File: src/rtl/add_sub_pkg.sv
// Shared definitions for the nibble-serial add/subtract unit.
package add_sub_pkg;

    // Width of the shared adder slice
    localparam int NIB_W = 4;

    // Controller states
    typedef enum logic [1:0] {
        ST_IDLE = 2'd0,
        ST_RUN  = 2'd1,
        ST_DONE = 2'd2
    } state_e;

endpackage

File: src/rtl/add_sub_seq_nibble_add.sv
// Combinational 4-bit adder slice with carry in/out, reused every nibble.
module nibble_add
    import add_sub_pkg::*;
(
    input  logic [NIB_W-1:0] a,
    input  logic [NIB_W-1:0] b,
    input  logic             cin,
    output logic [NIB_W-1:0] s,
    output logic             cout
);

    // One extra bit of headroom captures the carry out of the slice
    assign {cout, s} = {1'b0, a} + {1'b0, b} + {{NIB_W{1'b0}}, cin};

endmodule

File: src/rtl/add_sub_seq.sv
// Multi-cycle WIDTH-bit add/subtract built on one 4-bit slice, LSB nibble first.
module add_sub_seq
    import add_sub_pkg::*;
#(
    parameter int WIDTH = 16
) (
    input  logic             clk,
    input  logic             rst,
    input  logic             start_valid,
    output logic             start_ready,
    input  logic [WIDTH-1:0] a,
    input  logic [WIDTH-1:0] b,
    input  logic             sub,
    output logic             res_valid,
    input  logic             res_ready,
    output logic [WIDTH-1:0] s,
    output logic             overflow,
    output logic             zero,
    output logic             out_c
);

    localparam int NIBS  = WIDTH / NIB_W;
    localparam int IDX_W = (NIBS > 1) ? $clog2(NIBS) : 1;
    localparam logic [IDX_W-1:0] LAST_IDX = IDX_W'(NIBS - 1);

    state_e             state_q, state_d;
    logic [WIDTH-1:0]   a_q, a_d;
    logic [WIDTH-1:0]   b_q, b_d;
    logic [WIDTH-1:0]   p_q, p_d;
    logic [IDX_W-1:0]   idx_q, idx_d;
    logic               carry_q, carry_d;
    logic [WIDTH-1:0]   s_q, s_d;
    logic               ovf_q, ovf_d;
    logic               zero_q, zero_d;
    logic               out_c_q, out_c_d;

    logic [NIB_W-1:0]   nib_a, nib_b, nib_s;
    logic               nib_c;

    // Current nibble of each operand feeds the shared slice
    assign nib_a = a_q[idx_q*NIB_W +: NIB_W];
    assign nib_b = b_q[idx_q*NIB_W +: NIB_W];

    nibble_add u_nibble_add (
        .a    (nib_a),
        .b    (nib_b),
        .cin  (carry_q),
        .s    (nib_s),
        .cout (nib_c)
    );

    // Handshake outputs follow the state directly
    assign start_ready = (state_q == ST_IDLE);
    assign res_valid   = (state_q == ST_DONE);
    assign s           = s_q;
    assign overflow    = ovf_q;
    assign zero        = zero_q;
    assign out_c       = out_c_q;

    // Next-state logic: latch command, walk nibbles, publish result, wait for consumer
    always_comb begin
        state_d = state_q;
        a_d     = a_q;
        b_d     = b_q;
        p_d     = p_q;
        idx_d   = idx_q;
        carry_d = carry_q;
        s_d     = s_q;
        ovf_d   = ovf_q;
        zero_d  = zero_q;
        out_c_d = out_c_q;
        case (state_q)
            ST_IDLE: begin
                if (start_valid) begin
                    // Subtraction becomes a + ~b + 1, so the +1 rides in on the carry
                    a_d     = a;
                    b_d     = b ^ {WIDTH{sub}};
                    carry_d = sub;
                    idx_d   = '0;
                    state_d = ST_RUN;
                end
            end
            ST_RUN: begin
                p_d[idx_q*NIB_W +: NIB_W] = nib_s;
                carry_d = nib_c;
                if (idx_q == LAST_IDX) begin
                    idx_d   = '0;
                    state_d = ST_DONE;
                    s_d     = p_d;
                    out_c_d = nib_c;
                    zero_d  = (p_d == '0);
                    ovf_d   = (a_q[WIDTH-1] == b_q[WIDTH-1]) && (p_d[WIDTH-1] != a_q[WIDTH-1]);
                end else begin
                    idx_d = idx_q + 1'b1;
                end
            end
            ST_DONE: begin
                if (res_ready) begin
                    state_d = ST_IDLE;
                end
            end
            default: begin
                state_d = ST_IDLE;
            end
        endcase
    end

    // State and datapath registers with synchronous reset
    always_ff @(posedge clk) begin
        if (rst) begin
            state_q <= ST_IDLE;
            a_q     <= '0;
            b_q     <= '0;
            p_q     <= '0;
            idx_q   <= '0;
            carry_q <= 1'b0;
            s_q     <= '0;
            ovf_q   <= 1'b0;
            zero_q  <= 1'b0;
            out_c_q <= 1'b0;
        end else begin
            state_q <= state_d;
            a_q     <= a_d;
            b_q     <= b_d;
            p_q     <= p_d;
            idx_q   <= idx_d;
            carry_q <= carry_d;
            s_q     <= s_d;
            ovf_q   <= ovf_d;
            zero_q  <= zero_d;
            out_c_q <= out_c_d;
        end
    end

endmodule
File: config.mk
export PLATFORM = ihp-sg13g2
export DESIGN_NAME = add_sub_seq
export DESIGN_NICKNAME = d
export VERILOG_FILES = /design/src/rtl/add_sub_pkg.sv /design/src/rtl/add_sub_seq_nibble_add.sv /design/src/rtl/add_sub_seq.sv
export SDC_FILE = /design/constraint.sdc
export NUM_CORES = 1
export LEC_CHECK = 0
export BUFFER_PORTS_ARGS = -buffer_cell sg13g2_buf_2
export CORE_ASPECT_RATIO = 0.7
export CORE_UTILIZATION = 45
export DETAILED_ROUTE_END_ITERATION = 8
export GPL_ROUTABILITY_DRIVEN = 1
export PLACE_DENSITY = 0.68
export SLEW_MARGIN = 20
export SYNTH_ARGS = -nofsm -noshare
export SYNTH_HDL_FRONTEND = slang
export SYNTH_SLANG_ARGS = --single-unit
File: constraint.sdc
create_clock -name clk -period 1.81 [get_ports clk]
set_input_delay 0.181 -clock clk [delete_from_list [all_inputs] [get_ports clk]]
set_output_delay 0.181 -clock clk [all_outputs]
set_load 0.005 [all_outputs]
File: ihp-sg13g2_excerpts/config.mk
# Excerpt of ihp-sg13g2/config.mk
# A value set with ?= is a default, which the design's own settings replace.
export DONT_USE_CELLS += \
sg13g2_lgcp_1 \
sg13g2_sighold \
sg13g2_slgcp_1 \
sg13g2_dfrbp_2
export IO_PLACER_V ?= Metal2
export IO_PLACER_H ?= Metal3
export MIN_ROUTING_LAYER    ?= Metal2
export MAX_ROUTING_LAYER    ?= Metal5
File: ihp-sg13g2_excerpts/tech.lef
# Excerpt of ihp-sg13g2/lef/sg13g2_tech.lef
LAYER Metal2
  TYPE ROUTING ;
  DIRECTION VERTICAL ;
  PITCH 0.48 ;
  WIDTH 0.20 ;
END Metal2
LAYER Metal3
  TYPE ROUTING ;
  DIRECTION HORIZONTAL ;
  PITCH 0.42 ;
  WIDTH 0.20 ;
END Metal3
LAYER Metal4
  TYPE ROUTING ;
  DIRECTION VERTICAL ;
  PITCH 0.48 ;
  WIDTH 0.20 ;
END Metal4
LAYER Metal5
  TYPE ROUTING ;
  DIRECTION HORIZONTAL ;
  PITCH 0.42 ;
  WIDTH 0.20 ;
END Metal5
# Excerpt of ihp-sg13g2/lef/sg13g2_stdcell.lef
SITE CoreSite
  CLASS CORE ;
  SIZE 0.48 BY 3.78 ;
END CoreSite
File: ihp-sg13g2_excerpts/setRC.tcl
# Excerpt of ihp-sg13g2/setRC.tcl
# Resistance in kohm and capacitance in pF, per um of wire. Final timing uses extracted values instead.
set_layer_rc -layer Metal2 -resistance 2.53519E-03 -capacitance 1.69121E-04
set_layer_rc -layer Metal3 -resistance 1.54329E-03 -capacitance 1.82832E-04
set_layer_rc -layer Metal4 -resistance 6.31424E-04 -capacitance 1.66454E-04
set_layer_rc -layer Metal5 -resistance 6.84051E-04 -capacitance 8.57431E-05
set_wire_rc -signal -resistance 2.07259E-03 -capacitance 1.73072E-04
set_wire_rc -clock -resistance 2.48603E-03 -capacitance 1.44812E-04
File: ihp-sg13g2_excerpts/cells.lib
/* An excerpt, not the whole library; the values are those that the flow read. It holds, for a
   selection of cell families, the type with the most total area after synthesis (run 1). It also
   covers part of the worst setup path after layout (run 1). Delay tables are given for some arcs of
   that path. Where several tables fit an arc's edges, the slowest sets its delay; tables that set
   no delay on this path are left out. The other tables are samples, cut to their first index
   points. Everything else is left out. */
/* ihp-sg13g2/lib/sg13g2_stdcell_typ_1p20V_25C.lib */
library (sg13g2_stdcell_typ_1p20V_25C) {
  delay_model : table_lookup;
  capacitive_load_unit (1,pf);
  leakage_power_unit : "1pW";
  time_unit : "1ns";
  voltage_unit : "1V";
  nom_temperature : 25;
  nom_voltage : 1.2;
  operating_conditions (sg13g2_stdcell_typ_1p20V_25C) {
    process : 1;
    temperature : 25;
    voltage : 1.2;
  }
  lu_table_template (TIMING_DELAY_7x7ds1) {
    variable_1 : input_net_transition;
    variable_2 : total_output_net_capacitance;
  }
  power_lut_template (passive_POWER_7x1ds1) {
    variable_1 : input_transition_time;
  }
  cell (sg13g2_a21oi_1) {
    area : 9.072;
    cell_leakage_power : 114.477;
    pin (Y) {
      direction : "output";
      function : "!((A1*A2)+B1)";
    }
    pin (A1) {
      direction : "input";
      capacitance : 0.00301392;
    }
    pin (A2) {
      direction : "input";
      capacitance : 0.00304949;
    }
    pin (B1) {
      direction : "input";
      capacitance : 0.00287829;
    }
  }
  cell (sg13g2_buf_1) {
    area : 7.2576;
    pin (X) {
      direction : "output";
      function : "A";
      timing () {
        related_pin : "A";
        timing_sense : positive_unate;
        timing_type : combinational;
        cell_rise (TIMING_DELAY_7x7ds1) {
          index_1 ("0.0186, 0.0966, 0.174, 0.3294, 0.6408, 1.263, 2.5074");
          index_2 ("0.001, 0.0234, 0.039, 0.0648, 0.108, 0.18, 0.3");
          values ( \
            "0.0497009, 0.115315, 0.158891, 0.230819, 0.350969, 0.551218, 0.884669", \
            "0.0829743, 0.149228, 0.192875, 0.26469, 0.385024, 0.585176, 0.91895", \
            "0.103788, 0.170779, 0.214343, 0.286279, 0.406452, 0.606907, 0.940268", \
            "0.132908, 0.202704, 0.246186, 0.317797, 0.437829, 0.63809, 0.971759", \
            "0.172056, 0.249008, 0.292117, 0.363637, 0.483223, 0.683356, 1.01661", \
            "0.224761, 0.315172, 0.358203, 0.429152, 0.5489, 0.747993, 1.08054", \
            "0.295565, 0.406667, 0.45348, 0.525325, 0.64542, 0.845755, 1.1786" \
          );
        }
      }
    }
    pin (A) {
      direction : "input";
      capacitance : 0.00226339;
    }
  }
  cell (sg13g2_dfrbpq_1) {
    area : 48.9888;
    cell_leakage_power : 510.516;
    pin (Q) {
      direction : "output";
      function : "IQ";
      timing () {
        related_pin : "CLK";
        timing_sense : non_unate;
        timing_type : rising_edge;
        cell_rise (TIMING_DELAY_7x7ds1) {
          index_1 ("0.0186, 0.0966, 0.174, 0.3294, 0.6408, 1.263, 2.5074");
          index_2 ("0.001, 0.0234, 0.039, 0.0648, 0.108, 0.18, 0.3");
          values ( \
            "0.156312, 0.221556, 0.264872, 0.336742, 0.456284, 0.655461, 0.98727", \
            "0.193883, 0.259702, 0.303134, 0.374646, 0.494267, 0.693571, 1.02603", \
            "0.219552, 0.28525, 0.328671, 0.400172, 0.519756, 0.718981, 1.05283", \
            "0.258003, 0.323679, 0.367198, 0.438686, 0.558207, 0.75734, 1.0894", \
            "0.313349, 0.378983, 0.422406, 0.494019, 0.613563, 0.812697, 1.14462", \
            "0.389671, 0.455303, 0.498808, 0.570266, 0.689911, 0.889149, 1.22102", \
            "0.492522, 0.55849, 0.601935, 0.673454, 0.793027, 0.992345, 1.32417" \
          );
        }
      }
    }
    pin (CLK) {
      direction : "input";
      capacitance : 0.00276968;
      internal_power () {
        rise_power (passive_POWER_7x1ds1) {
          index_1 ("0.0186, 0.0966");
          values ( \
            "0.0110468, 0.0106605" \
          );
        }
      }
    }
    pin (D) {
      direction : "input";
      capacitance : 0.00141962;
    }
    pin (RESET_B) {
      direction : "input";
      capacitance : 0.00508666;
    }
    ff (IQ,IQN) {
      clear : "RESET_B'";
      clocked_on : "CLK";
      next_state : "D";
    }
  }
  cell (sg13g2_mux2_1) {
    area : 18.144;
    pin (X) {
      direction : "output";
      function : "(!S*A0)+(S*A1)";
      timing () {
        related_pin : "S";
        timing_sense : negative_unate;
        timing_type : combinational;
        when : "(A0 * !A1)";
        cell_fall (TIMING_DELAY_7x7ds1) {
          index_1 ("0.0186, 0.0966, 0.174, 0.3294, 0.6408, 1.263, 2.5074");
          index_2 ("0.001, 0.0234, 0.039, 0.0648, 0.108, 0.18, 0.3");
          values ( \
            "0.138607, 0.204684, 0.240811, 0.299048, 0.395457, 0.555442, 0.821987", \
            "0.171992, 0.237997, 0.274246, 0.332492, 0.428918, 0.58914, 0.855724", \
            "0.193266, 0.259153, 0.295551, 0.353757, 0.450214, 0.610351, 0.876965", \
            "0.223782, 0.289763, 0.326061, 0.384371, 0.480781, 0.640974, 0.90745", \
            "0.268417, 0.334422, 0.370815, 0.429111, 0.525507, 0.685743, 0.952196", \
            "0.330238, 0.396961, 0.433315, 0.491585, 0.588106, 0.748273, 1.01484", \
            "0.412935, 0.481315, 0.517845, 0.576458, 0.672935, 0.833431, 1.0999" \
          );
        }
      }
    }
    pin (A0) {
      direction : "input";
      capacitance : 0.00278055;
    }
    pin (A1) {
      direction : "input";
      capacitance : 0.00288461;
    }
    pin (S) {
      direction : "input";
      capacitance : 0.00505031;
    }
  }
  cell (sg13g2_nand2_1) {
    area : 7.2576;
    cell_leakage_power : 81.2456;
    pin (Y) {
      direction : "output";
      function : "!(A*B)";
    }
    pin (A) {
      direction : "input";
      capacitance : 0.00288593;
    }
    pin (B) {
      direction : "input";
      capacitance : 0.00297812;
    }
  }
  cell (sg13g2_nor2_1) {
    area : 7.2576;
    cell_leakage_power : 82.9235;
    pin (Y) {
      direction : "output";
      function : "!(A+B)";
    }
    pin (A) {
      direction : "input";
      capacitance : 0.00304068;
    }
    pin (B) {
      direction : "input";
      capacitance : 0.00291906;
    }
  }
}
* Yosys cells after proc, flatten, opt, wreduce, memory -nomap -nowiden
Cells that the tools add are included.
** Word-level totals
- Logic and storage cells :: 45
- Bits in registers :: 72
- Input port bits :: 37
- Output and inout port bits :: 21
** Cells by class
- Bitwise operators :: 1
- Muxes and demuxes :: 10
- Add/subtract/negate cells :: 4
- Equal/unequal tests :: 8
- Reductions and logical operators :: 8
- Shift-type cells :: 4
** Operator list (count)
- $neg 4->34 :: 1
- $shift 4x34->16 const A :: 1
- $shiftx 4x34->16 :: 1
- $shiftx 16x5->4 :: 2
- $bwmux 16 :: 1
- $logic_not 16->1 :: 1
- $xor 16x16->16 :: 1
- $mux 2 :: 5
- $pmux 2 s3 :: 1
- $reduce_and 2->1 :: 3
- $add 4x4->5 :: 1
- $add 5x1->5 :: 1
- $eq 2x2->1 const B :: 2
- $ne 2x2->1 const B :: 2
- $pmux 2 s2 :: 1
- $reduce_and 3->1 :: 1
- $add 2x1->2 const B :: 1
- $eq 2x1->1 const B :: 1
- $logic_not 2->1 :: 1
- $ne 2x1->1 const B :: 1
- $pmux 1 s2 :: 1
- $reduce_bool 2->1 :: 1
- $eq 1x1->1 :: 1
- $logic_and 1x1->1 :: 1
- other kinds (2) :: 2

* Logic depth before layout (Yosys ltp)
Gate-level depths: netlist (run 1).
- Depth after elaboration :: 7
- Depth in mapped cells :: 9

* Hierarchy
Synthesis (run 1) repeated with hierarchy kept, for this count alone.
** Second synthesis, totals
- Cells, all modules :: 384
- Area, all modules :: 6791.2 µm²
** By module, submodules not included
- add_sub_seq :: cells each 363, times used 1, sequential area each 3478.2 µm², area each 6548.1 µm²
- nibble_add :: cells each 21, times used 1, sequential area each 0.0 µm², area each 243.1 µm²

* Least setup slack after synthesis (run 1)
No wires, ideal clock.
- Path kind :: reg2reg
- Start :: reg idx_q[0]
- End :: reg ovf_q, in the netlist overflow
- Stages on the path, launching flop included :: 8
- Data arrival time :: 1.437 ns
- Setup slack :: 0.247 ns
- Cell sequence :: dfrbpq_1 -> buf_16 -> mux4_1 -> o21ai_1 -> a21oi_1 -> a221oi_1 -> and4_1 -> nor3_2
** Between the ends
- Word-level cells in the longest chain between the ends :: 7
- Elaborated cells between the ends (all ways) :: 12
** Ends and longest elaborated chain
- start: declaration :: line add_sub_seq.sv:30 : logic [IDX_W-1:0] idx_q, idx_d;
- start signal: assignment :: line add_sub_seq.sv:126 : idx_q <= idx_d;
- $shiftx 16x5->4, on equally long branches :: line add_sub_seq.sv:41, add_sub_seq.sv:42
- $add 4x4->5 :: line add_sub_seq_nibble_add.sv:13 : assign {cout, s} = {1'b0, a} + {1'b0, b} + {{NIB_W{1'b0}}, cin};
- $add 5x1->5 :: line add_sub_seq_nibble_add.sv:13
- $shiftx 4x34->16 :: line add_sub_seq.sv:84 : p_d[idx_q*NIB_W +: NIB_W] = nib_s;
- $bwmux 16 :: line add_sub_seq.sv:84
- $ne 1x1->1 :: line add_sub_seq.sv:92 : ovf_d = (a_q[WIDTH-1] == b_q[WIDTH-1]) && (p_d[WIDTH-1] != a_q[WIDTH-1]);
- $logic_and 1x1->1 :: line add_sub_seq.sv:92
- end signal: assignment :: line add_sub_seq.sv:129 : ovf_q <= ovf_d;
- end: declaration :: line add_sub_seq.sv:33 : logic ovf_q, ovf_d;
Several ways; a longest one is shown, not always the timed one.
A chain may end at the register's enable or synchronous reset.

* Worst setup path after layout (run 1)
- Start :: reg idx_q[0]
- End :: reg zero_q, in the netlist zero
** Between the ends
- Word-level cells in the longest chain between the ends :: 6
- Elaborated cells between the ends (all ways) :: 11
** Ends and longest elaborated chain
- $shiftx 16x5->4, on equally long branches :: line add_sub_seq.sv:41, add_sub_seq.sv:42
- $add 4x4->5 :: line add_sub_seq_nibble_add.sv:13
- $add 5x1->5 :: line add_sub_seq_nibble_add.sv:13
- $shiftx 4x34->16 :: line add_sub_seq.sv:84
- $bwmux 16 :: line add_sub_seq.sv:84
- $logic_not 16->1 :: line add_sub_seq.sv:91 : zero_d = (p_d == '0);
- end signal: assignment :: line add_sub_seq.sv:130 : zero_q <= zero_d;
- end: declaration :: line add_sub_seq.sv:34 : logic zero_q, zero_d;
Several ways; a longest one is shown, not always the timed one.

* Cells and area after synthesis (run 1), for the excerpt's cell types
** Instances and area
- dfrbpq_1 :: count 70, total area 3429.2 µm²
- nand2_1 :: count 79, total area 573.4 µm²
- nor2_1 :: count 58, total area 420.9 µm²
- a21oi_1 :: count 46, total area 417.3 µm²
- buf_1 :: count 23, total area 166.9 µm²
- mux2_1 :: count 1, total area 18.1 µm²
- other types (26) :: count 139, total area 1787.1 µm²
- total :: count 416, total area 6813.0 µm²

* Worst setup path after layout (run 1), arc by arc
With extracted wires. A load is pins plus wire; the timer also models wire resistance, so a delay can differ from the table's value at that load.
** Launch
- Path kind :: reg2reg
- Clock arrival at the launching flip-flop :: 0.2865 ns
** Arcs
- dfrbpq_1 :: timing arc CLK->Q, edges rise->rise, wire delay to the input 0.0000 ns, input transition 0.0279 ns, output load 0.0438 pF, cell delay 0.2826 ns, output arrival 0.5691 ns
- buf_1 :: timing arc A->X, edges rise->rise, wire delay to the input 0.0004 ns, input transition 0.1823 ns, output load 0.0233 pF, cell delay 0.1721 ns, output arrival 0.7415 ns
- buf_1 :: timing arc A->X, edges rise->rise, wire delay to the input 0.0003 ns, input transition 0.1023 ns, output load 0.0332 pF, cell delay 0.1777 ns, output arrival 0.9196 ns
- buf_1 :: timing arc A->X, edges rise->rise, wire delay to the input 0.0008 ns, input transition 0.1410 ns, output load 0.0279 pF, cell delay 0.1739 ns, output arrival 1.0942 ns
- mux2_1 :: timing arc S->X, edges rise->fall, wire delay to the input 0.0003 ns, input transition 0.1200 ns, output load 0.0060 pF, cell delay 0.1932 ns, output arrival 1.2877 ns
- o21ai_1 :: timing arc A2->Y, edges fall->rise, wire delay to the input 0.0001 ns, input transition 0.0436 ns, output load 0.0039 pF, cell delay 0.0887 ns, output arrival 1.3765 ns
- a21o_1 :: timing arc A2->X, edges rise->rise, wire delay to the input 0.0000 ns, input transition 0.0787 ns, output load 0.0050 pF, cell delay 0.1230 ns, output arrival 1.4995 ns
- and4_1 :: timing arc A->X, edges rise->rise, wire delay to the input 0.0000 ns, input transition 0.0356 ns, output load 0.0045 pF, cell delay 0.1333 ns, output arrival 1.6328 ns
- and4_1 :: timing arc C->X, edges rise->rise, wire delay to the input 0.0000 ns, input transition 0.0442 ns, output load 0.0111 pF, cell delay 0.1824 ns, output arrival 1.8153 ns
- a21o_1 :: timing arc A2->X, edges rise->rise, wire delay to the input 0.0002 ns, input transition 0.0682 ns, output load 0.0028 pF, cell delay 0.1114 ns, output arrival 1.9268 ns
** End of the path
- Data arrival time :: 1.9268 ns
- Data required time :: 1.9797 ns
- Setup slack :: 0.0528 ns

==> results.md, run 1 <==
* Final hold violation count at 0
* Fraction of the cycle the final worst path needs at 97.1%
* Part of the power in combinational logic at 7.8%
* Number of antenna violations at the first check in global routing at 0
* # IOs at 58
* Power Dens Cells at 511 nW/um^2
* Post-synthesis sequential element count at 70
* Switching component of the power at 0.000775 W
* Growth of design area from synthesis to finish at 27.4%
* Horizontal die dimension at 182 microns
* Max-Slew Margin vs Limit at 88.8%
* Total gr overflow at 0
* Setup skew after layout at 15.0 ps
* Die height at 138 microns
* Cell mode on critical path: sg13g2_buf_1
* Share of the synthesized area in the top cell type at 50.3%
* Startpoint types: flip-flop
* Overall die area at 25100 sq um
* Clock-pin slew on the worst setup and hold paths at 30 ps
* Max incr delay on CP at 280 ps
* Post-synth top cells: 79 x sg13g2_nand2_1, 70 x sg13g2_dfrbpq_1, 58 x sg13g2_nor2_1
* Worst-case vdd ir drop at 8.91 mV
* Total core area at 14400 sq um
* Overall fraction of global-route tracks in use at 7.32%
* Number of levels in the clock H-tree at 4
* Crit end category: flip-flop
* Cell area reported after detailed placement at 7840 sq um
* Shortest period the worst path allows at 1760 ps
* Clock group share of total power at 42.4%
* Clock buffers created by TritonCTS at 17
* Yosys cell types at 32
* Worst Path Required at 1980 ps
* Transition time at the pin with the least slew margin at 280 ps
* Most frequently used cell type in the post-synthesis netlist: sg13g2_nand2_1
* Prevailing post-synth register cell: sg13g2_dfrbpq_1
* Critical path peak fanout at 7
* Worst EP arrival at 1930 ps
* Sum of net half-perimeters after detailed placement at 10500 microns
* Number of tap instances at 0
* Critical path type: flip-flop to flip-flop
* Status: finished, violations left
* Overall via count from detail_route at 3179
* Gate Count Post-Synth at 416
* Detailed Route WL at 13200 microns
* Post-route cell area at 8680 sq um
* Antenna violation net count after detailed routing at 0
* Static leakage power at 401 nW
* Library cell used as clock root buffer: sg13g2_buf_8
* Total count of max-transition violations in the final report at 0
* Cell type with the highest aggregate area in the netlist: sg13g2_dfrbpq_1
* Total Nets Final at 610
* Pins over their fanout limit at 1
* Number of violations of the max-capacitance limit at 0
* Number of rows created at floorplan at 26
* Count of TritonRoute iterations in the first routing pass at 4
* Worst setup slack after placement at -0.353 ps
* Seq/Total Area, Yosys at 50.3%
* N_diodes at 0
* Number of setup violations in the final report at 0
* Failing checks: fanout limit
* Cell internal power dissipation at 0.00366 W
* TritonCTS clock tree: built
* Pin count of the biggest net entering global routing at 17
* Fraction of final layout cells sized beyond drive strength 1 at 14.8%
* Worst path cell trace: buf_1 -> buf_1 -> buf_1 -> mux2_1 -> o21ai_1 -> a21o_1 -> and4_1 -> and4_1 -> a21o_1
* DRC violation total after the first TritonRoute iteration at 142
* Setup tns final at 0 ps
* Routed vias/inst at 5.47
* Switching power share of the total at 17.4%
* R2R setup slack at 50 ps
* Input/output buffers at 57
* DRC violations left at 0
* Largest cells by area after synthesis: sg13g2_dfrbpq_1 50%, sg13g2_nand2_1 8.4%, sg13g2_nor2_1 6.2%
* Setup repair after global routing missed its margin: false
* Count of clock tree sinks at 70
* Mean instance size in the synthesized netlist at 16.4 sq um
* Initial Util at 47.4%
* Clock latency of the later-clocked register in the worst-skew pair at 300 ps
* Warnings from Yosys at 1
* Slowest stage cell on the critical path: sg13g2_dfrbpq_1
* Maximum clock frequency at 569 MHz
* First-pass GRT wire length at 21000 microns
* Largest buffer count on any clock path at 2
* Portion of total power attributed to sequential cells at 49.8%
* Vias in the first global route at 3406
* GPL Wtd Cong at 0.503
* Final setup slack of the worst path at 52.8 ps
* Mapped cell area at 6810 sq um
* Detailed-route wire length per cell at 22.8 microns
* Worst min-delay path class: input port to flip-flop
-- state kept, by name (all words and copies together) (netlist names) --
signal	cells
s	16
carry_q	1
b_q	16
p_q	14
out_c	1
state_q	2
overflow	1
a_q	16
zero	1
idx_q	2
-- placed cells by master (no fill, tap or decap), drive strengths merged --
cell    count
and4        4
a22oi       1
inv        21
or3         1
nor2b       1
mux4        9
nor3       31
tiehi      70
a21o        9
o21ai       9
buf       112
xor2       19
or2         5
nor4        6
xnor2       4
mux2        1
nand3       8
nor2       58
nand2      79
and3        3
nand2b      5
a21oi      47
a221oi      5
dfrbpq     70
and2        3
-- final timing paths --
kind,start,end,cells past startpoint
hold / removal,a[1],a_q[1],3
hold reg to reg,s[13],s[13],2
setup / recovery,idx_q[0],zero,9
setup reg to reg,idx_q[0],zero,9
-- layer usage --
layer	global-route usage, %	wire length [microns]	up-vias
Metal1	-	-	1727
Metal2	16.5	6600	1425
Metal3	13.1	6520	25
Metal4	0	87	2
Metal5	0	19	-
-- layout make-up --
type / instances / area (sq um)
repair buffers: 95 / 809
inverters: 11 / 59.9
fillers: 790 / 5710
clock buffers: 17 / 749
tie cells: 70 / 508
flip-flops and latches: 70 / 3430
clock inverters: 10 / 54.4
multi-input cells: 308 / 3070
-- timing repair --
item	in CTS	in global routing
resized for setup	0	3
setup buffers	0	3
hold buffers	0	0
setup endpoints to repair	0	17
-- cells by family after synthesis --
kind of cell	Yosys count	synth area share [%]
other cells	1	0.107
compound gates	71	10.5
flops	70	50.3
simple gates	204	24.3
mux	10	5.30
buf+inv	37	4.55
xor+xnor	23	4.90
-- critical path, delay by kind of cell (launching register included) --
kind | cells | cell delay, ps
buffers and inverters | 3 | 520
AO/OA/AOI/OAI | 3 | 320
multiplexers | 1 | 190
AND/OR/NAND/NOR | 2 | 310
flip-flops | 1 | 280
-- power groups by stage --
stage	logic [W]	registers (W)	clock network, W
6_report	0.000348	0.00221	0.00188
5_1_grt	0.000387	0.00222	0.00198
4_1_cts	0.000334	0.00221	0.00191
3_5_place_dp	0.000332	0.00223	0
3_3_place_gp	0.000325	0.00223	0
2_1_floorplan	0.000252	0.00221	0
-- metrics by stage --
stage                     instances  hold WS, ps  power, W  util (%)
after floorplan                 485          273   0.00246         -
after global placement          551          277   0.00255      54.5
after detailed placement        551          282   0.00256      54.5
after CTS                       578         49.3   0.00445      60.1
after global routing            581         37.7   0.00458      60.3
final                           581         55.8   0.00444      60.3
Power figures use the tool's default switching activity.
==> inputs of run 2 (changes only) <==
--- a/config.mk
+++ b/config.mk
@@ -6,7 +6,6 @@
 export NUM_CORES = 1
 export LEC_CHECK = 0
 export BUFFER_PORTS_ARGS = -buffer_cell sg13g2_buf_2
-export CORE_ASPECT_RATIO = 0.7
 export CORE_UTILIZATION = 45
 export DETAILED_ROUTE_END_ITERATION = 8
 export GPL_ROUTABILITY_DRIVEN = 1
==> run 2 against run 1 <==
The flow still finishes with violations (fanout limit). Clock skew fell by 9.8 ps. Maximum frequency grew 3.1%. Power down 17%. Combinational power is 1% higher. First-iteration DRC count grew 2.8%. Utilization down 3.4 points. Sequential share of layout area grew 1.2 points. Final cell count grew 1.0%. Critical path depth shrank 1.
==> results.md, run 2 (synthesis results as in run 1) <==
* Power Dens Cells at 436 nW/um^2 (-15%)
* Clock-pin slew on the worst setup and hold paths at 30 ps (about the same)
* Fraction of final layout cells sized beyond drive strength 1 at 14.5% (-0.32 points)
* Antenna violation net count after detailed routing at 0 (unchanged)
* First-pass GRT wire length at 20500 microns (-2.6%)
* Detailed Route WL at 12600 microns (-4.7%)
* Total count of max-transition violations in the final report at 0 (unchanged)
* Detailed-route wire length per cell at 21.5 microns (-5.7%)
* Pin count of the biggest net entering global routing at 17 (unchanged)
* Fraction of the cycle the final worst path needs at 94.1% (-2.9 points)
* Total Nets Final at 616 (+0.98%)
* Number of setup violations in the final report at 0 (unchanged)
* Total gr overflow at 0 (unchanged)
* Startpoint types: flip-flop
* GPL Wtd Cong at 0.501 (-0.38%)
* FF-to-FF End: overflow
* Transition time at the pin with the least slew margin at 338 ps (+58.1 ps)
* Setup tns final at 0 ps (unchanged)
* Vias in the first global route at 3455 (+1.4%)
* Status: finished, violations left
* Initial Util at 46.0% (-1.3 points)
* Cell count of the worst reg-to-reg path at 8 (-1)
* Overall fraction of global-route tracks in use at 7.20% (-0.12 points)
* Final hold violation count at 0 (unchanged)
* Worst path cell trace: buf_2 -> mux4_1 -> nor2_1 -> nor3_1 -> a221oi_1 -> buf_1 -> and4_1 -> nor3_2
* Slowest stage cell on the critical path: sg13g2_mux4_1
* Failing checks: fanout limit
* Pins over their fanout limit at 1 (unchanged)
* Number of violations of the max-capacitance limit at 0 (unchanged)
* Global route hottest layer: Metal2
* Critical path type: flip-flop to flip-flop
* Worst Path Required at 2020 ps (+40 ps)
* DRC violations left at 0 (unchanged)
* Worst-case vdd ir drop at 12.4 mV (+39%)
* Count of clock tree sinks at 70 (unchanged)
* N_diodes at 0 (unchanged)
* Growth of design area from synthesis to finish at 23.8%
* Library cell used as clock root buffer: sg13g2_buf_4
* Static leakage power at 435 nW (+8.6%)
* Maximum clock frequency at 587 MHz (+3.1%)
* Largest buffer count on any clock path at 2 (unchanged)
* Cell area reported after detailed placement at 7870 sq um (+0.35%)
* Post-route insts no fill at 587 (+1.0%)
* Postcts setup bufs at 0 (unchanged)
* Max incr delay on CP at 330 ps (+50 ps)
* DRC violation total after the first TritonRoute iteration at 146 (+2.8%)
* Overall via count from detail_route at 3216 (+1.2%)
* Worst min-delay path class: input port to flip-flop
* Commonest cells after routing, fill and taps aside: 79 x sg13g2_nand2_1, 70 x sg13g2_tiehi, 68 x sg13g2_dfrbpq_1
* Input/output buffers at 57 (unchanged)
* Number of levels in the clock H-tree at 4 (unchanged)
* Endpoint of the worst setup timing path: overflow
* Post-route cell area at 8430 sq um (-2.9%)
* Total power of the final layout at 0.00368 W (-17%)
* Die height at 158 microns (+15%)
* Critical path peak fanout at 7 (unchanged)
* Shortest period the worst path allows at 1700 ps (-53.1 ps)
* TritonCTS clock tree: built
* Setup repair after global routing missed its margin: false
* Setup skew after layout at 5.25 ps (-9.79 ps)
* Routed vias/inst at 5.48 (+0.13%)
* R2r startpoint: idx_q[0]
* Crit end category: flip-flop
* Metal2 Usage GRT at 17.9% (+1.4 points)
* Number of antenna violations at the first check in global routing at 0 (unchanged)
* Number of rows created at floorplan at 32 (+23%)
* Total core area at 14800 sq um (+2.9%)
* Clock buffers created by TritonCTS at 17 (unchanged)
* # IOs at 58 (unchanged)
* Count of TritonRoute iterations in the first routing pass at 4 (unchanged)
* Hold Path Depth at 3 (unchanged)
* Worst setup path startpoint: idx_q[0]
* GR Layer Usage Metal3 at 11.6% (-1.5 points)
* Horizontal die dimension at 158 microns (-13%)
* Max-Slew Margin vs Limit at 86.5% (-2.3 points)
* Worst EP arrival at 1920 ps (about the same)
* Number of tap instances at 0 (unchanged)
* Total placed cells including tap cells at 553 (+0.36%)
* Clock latency of the later-clocked register in the worst-skew pair at 340 ps (+40 ps)
* Metal4 Track Usage GR at 0% (unchanged)
* Overall die area at 25000 sq um (-0.54%)
* Most common library cell in the layout ignoring fill and taps: sg13g2_nand2_1
* R2R setup slack at 110 ps (+50 ps)
* Sum of net half-perimeters after detailed placement at 9800 microns (-6.7%)
run 2: changes by cell type in the layout (fill, tap and decap cells not counted), sizes merged:
cell	change
buf	-1
dlygate4sd3	+7
run 2: area by class of cell:
class | instances | area (sq um)
timing repair buffer | 101 | 920
inverter | 11 | 59.9
clock inverter | 10 | 54.4
tie | 70 | 508
sequential | 70 | 3430
multi-input combinational | 308 | 3070
fill | 830 | 6370
clock buffer | 17 | 392
run 2: routing by layer:
metal   share of wire, %  wire length [microns]  vias up
Metal5             0.056                      7        -
Metal3                43                   5390       72
Metal2                54                   6850     1410
Metal1                 -                      -     1732
Metal4               2.9                    360        2
run 2: worst max-delay path: cells and delay by family, from the launching register on:
kind / cells / cell delay [ps]
flip-flops: 1 / 290
buffers and inverters: 2 / 340
AO/OA/AOI/OAI: 1 / 160
multiplexers: 1 / 330
AND/OR/NAND/NOR: 4 / 460
run 2: metrics by stage:
stage / hold WS (ps) / utilization [%] / worst slack (ps)
final: 20.6 / 57.0 / 106
after global placement: 279 / 53.1 / 83.2
after global routing: 1.18 / 57.0 / 4.68
after detailed placement: 289 / 53.1 / -30.3
after CTS: 0.558 / 56.8 / 74.4
after floorplan: 273 / - / 247
run 2: worst min path at each step:
stage | start | end | slack, ps
global route | a[7] | a_q[7] | 1
detailed placement | s[13] | s[13] | 290
finish | a[3] | a_q[3] | 20
CTS | a[3] | a_q[3] | 0.6
floorplan | s[13] | s[13] | 270
global placement | s[13] | s[13] | 280
run 2: power breakdown:
part	internal [W]	switching, W
Sequential	0.00217	0.0000342
Clock	0.000682	0.000433
Combinational	0.000157	0.000196
Total	0.00301	0.000663
run 2: what timing repair did:
action | in CTS | in global routing
gates resized for setup | 1 | 2
endpoints found under the hold margin | 6 | 1
endpoints found under the setup margin | 3 | 13
hold buffers | 6 | 1
==> inputs of run 3 (changes only) <==
--- a/config.mk
+++ b/config.mk
@@ -9,7 +9,7 @@
 export CORE_UTILIZATION = 45
 export DETAILED_ROUTE_END_ITERATION = 8
 export GPL_ROUTABILITY_DRIVEN = 1
-export PLACE_DENSITY = 0.68
+export PLACE_DENSITY = 0.66
 export SLEW_MARGIN = 20
 export SYNTH_ARGS = -nofsm -noshare
 export SYNTH_HDL_FRONTEND = slang
==> run 3 against run 2 <==
The run still ends with fanout limit unresolved. Clock power hardly changed. Register-to-register slack better by 20 ps. Hold slack hardly changed. Final cell count is 1.0% lower. Die area stayed put. Global-route usage hardly changed. Utilization is 0.70 points lower. Clock skew hardly changed. Sequential share of layout area is 0.48 points higher. Combinational power is 2% lower. First-iteration DRC count is 10% higher. Maximum frequency is 1.1% higher. Critical path type unchanged. Largest power group unchanged.
==> results.md, run 3 (synthesis results as in run 1) <==
* R2R setup slack at 120 ps (+20 ps)
* GPL Wtd Cong at 0.499 (-0.28%)
* Buf+Inv Stages, Crit Path at 1 (-1)
* TritonCTS clock tree: built
* Transition time at the pin with the least slew margin at 287 ps (-51.4 ps)
* Max-Slew Margin vs Limit at 88.6% (+2.0 points)
* Part of the power in combinational logic at 9.5% (about the same)
* Growth of design area from synthesis to finish at 22.3%
* Clock-pin slew on the worst setup and hold paths at 30 ps (about the same)
* Largest buffer count on any clock path at 2 (unchanged)
* Count of clock tree sinks at 70 (unchanged)
* DRC violations left at 0 (unchanged)
* Fraction of final layout cells sized beyond drive strength 1 at 14.3% (-0.19 points)
* Startpoint types: flip-flop
* Worst path cell trace: mux4_1 -> xnor2_1 -> and3_1 -> a221oi_1 -> buf_1 -> a221oi_1 -> nor3_2
* Detailed Route WL at 12500 microns (-1.1%)
* Sum of net half-perimeters after detailed placement at 9840 microns (+0.45%)
* Shortest period the worst path allows at 1690 ps (-18.3 ps)
* Number of setup violations in the final report at 0 (unchanged)
* Clock group share of total power at 30.4% (about the same)
* Clock buffers created by TritonCTS at 17 (unchanged)
* Post-route core utilization at 56.3% (-0.70 points)
* Static leakage power at 439 nW (+0.97%)
* Failing checks: fanout limit
* Worst min-delay path class: input port to flip-flop
* Library cell used as clock root buffer: sg13g2_buf_4
* Worst Path Required at 2020 ps (about the same)
* Number of rows created at floorplan at 32 (unchanged)
* Routed vias/inst at 5.49 (+0.12%)
* Number of levels in the clock H-tree at 4 (unchanged)
* Initial Util at 46.0% (unchanged)
* Input/output buffers at 57 (unchanged)
* Final setup slack of the worst path at 124 ps (+18.3 ps)
* Total core area at 14800 sq um (unchanged)
* Overall fraction of global-route tracks in use at 7.17% (-0.036 points)
* Die height at 158 microns (unchanged)
* Number of violations of the max-capacitance limit at 0 (unchanged)
* Worst-case vdd ir drop at 10.0 mV (-19%)
* Overall die area at 25000 sq um (unchanged)
* Number of antenna violations at the first check in global routing at 0 (unchanged)
* Switching component of the power at 0.000659 W (-0.70%)
* Total gr overflow at 0 (unchanged)
* # IOs at 58 (unchanged)
* Setup repair after global routing missed its margin: false
* Cell internal power dissipation at 0.00301 W (-0.18%)
* Total Nets Final at 610 (-0.97%)
* Pins over their fanout limit at 1 (unchanged)
* Portion of total power attributed to sequential cells at 60.2% (about the same)
* Antenna violation net count after detailed routing at 0 (unchanged)
* First-pass GRT wire length at 20300 microns (-0.95%)
* N_diodes at 0 (unchanged)
* Overall via count from detail_route at 3187 (-0.90%)
* Cell mode on critical path: sg13g2_a221oi_1
* Critical path peak fanout at 8 (+1)
* Vias in the first global route at 3314 (-4.1%)
* Count of TritonRoute iterations in the first routing pass at 4 (unchanged)
* Final hold violation count at 0 (unchanged)
* Maximum clock frequency at 593 MHz (+1.1%)
* Most common library cell in the layout ignoring fill and taps: sg13g2_nand2_1
* DRC violation total after the first TritonRoute iteration at 161 (+10%)
* Pin count of the biggest net entering global routing at 17 (unchanged)
* Status: finished, violations left
* Total length of routed Metal4 wires at 257 microns (-29%)
* Total count of max-transition violations in the final report at 0 (unchanged)
* Wire length on Metal3 at 5310 microns (-1.4%)
* Commonest cells after routing, fill and taps aside: 79 x sg13g2_nand2_1, 70 x sg13g2_tiehi, 69 x sg13g2_dfrbpq_1
* Switching power share of the total at 18.0% (-0.077 points)
* Number of tap instances at 0 (unchanged)
* Worst EP arrival at 1900 ps (-20 ps)
* Metal2 Wirelength at 6850 microns (about the same)
* Worst setup slack after placement at -9.27 ps (+21.0 ps)
* Fraction of the cycle the final worst path needs at 93.1% (-1.0 points)
* Dominant delay contributor by cell family on the critical path: multiplexers
* Setup skew after layout at 5.18 ps (-0.0703 ps)
* Detailed-route wire length per cell at 21.5 microns (about the same)
* Power Dens Cells at 440 nW/um^2 (+0.96%)
* Crit end category: flip-flop
* Clock latency of the later-clocked register in the worst-skew pair at 330 ps (about the same)
* Slowest stage cell on the critical path: sg13g2_mux4_1
* Max incr delay on CP at 350 ps (+20 ps)
* Horizontal die dimension at 158 microns (unchanged)
* Critical path type: flip-flop to flip-flop
[run 3: path summary, 6_finish.rpt]
check             cells after the start      from  endpoint
setup / recovery                      7  idx_q[1]  overflow
hold / removal                        3     a[15]   a_q[15]
setup reg to reg                      7  idx_q[1]  overflow
hold reg to reg                       2     s[13]     s[13]
[run 3: what timing repair did]
item                                   in CTS  in global routing
endpoints found under the hold margin       0                  2
setup buffers                               1                  1
hold buffers                                0                  2
setup endpoints to repair                   4                  2
pin swaps                                   1                  1
gates cloned                                0                  0
resized for setup                           0                  1
[run 3: area by class of cell]
type                       count  area (sq um)
clock buffer                  17           392
inverter                      11          59.9
timing repair buffer          95           818
clock inverter                10          54.4
multi-input combinational    308          3070
tie                           70           508
fill                         837          6480
sequential                    70          3430
[run 3: layer usage]
layer   part of all wire, %  vias to the layer above  GRT usage [%]
Metal3                   43                       53           11.0
Metal4                  2.1                        5              0
Metal2                   55                     1400           18.5
Metal1                    -                     1729              -
Metal5                 0.40                        -              0
[run 3: per-stage QoR]
stage / std cells / power, W / hold WS, ps / TNS (ps) / cell area (sq um)
after detailed placement: 550 / 0.00256 / 288 / -9.27 / 7830
final: 581 / 0.00367 / 20.3 / 0 / 8330
after CTS: 578 / 0.00368 / 4.07 / 0 / 8290
after global routing: 581 / 0.00380 / 1.21 / 0 / 8330
after floorplan: 485 / 0.00246 / 273 / 0 / 7310
after global placement: 550 / 0.00255 / 279 / 0 / 7830
[run 3: worst reg2reg max path: stages (launching register included)]
cell and delay, ps:
sg13g2_dfrbpq_1 320, sg13g2_mux4_1 350, sg13g2_xnor2_1 230, sg13g2_and3_1 180, sg13g2_a221oi_1 60, sg13g2_buf_1 150
sg13g2_a221oi_1 200, sg13g2_nor3_2 80
[run 3: power by group through the flow]
stage               registers, W  logic, W  clock network, W
global route             0.00221  0.000385           0.00121
global placement         0.00223  0.000326                 0
CTS                      0.00221  0.000338           0.00114
finish                   0.00221  0.000347           0.00111
detailed placement       0.00223  0.000333                 0
floorplan                0.00221  0.000252                 0
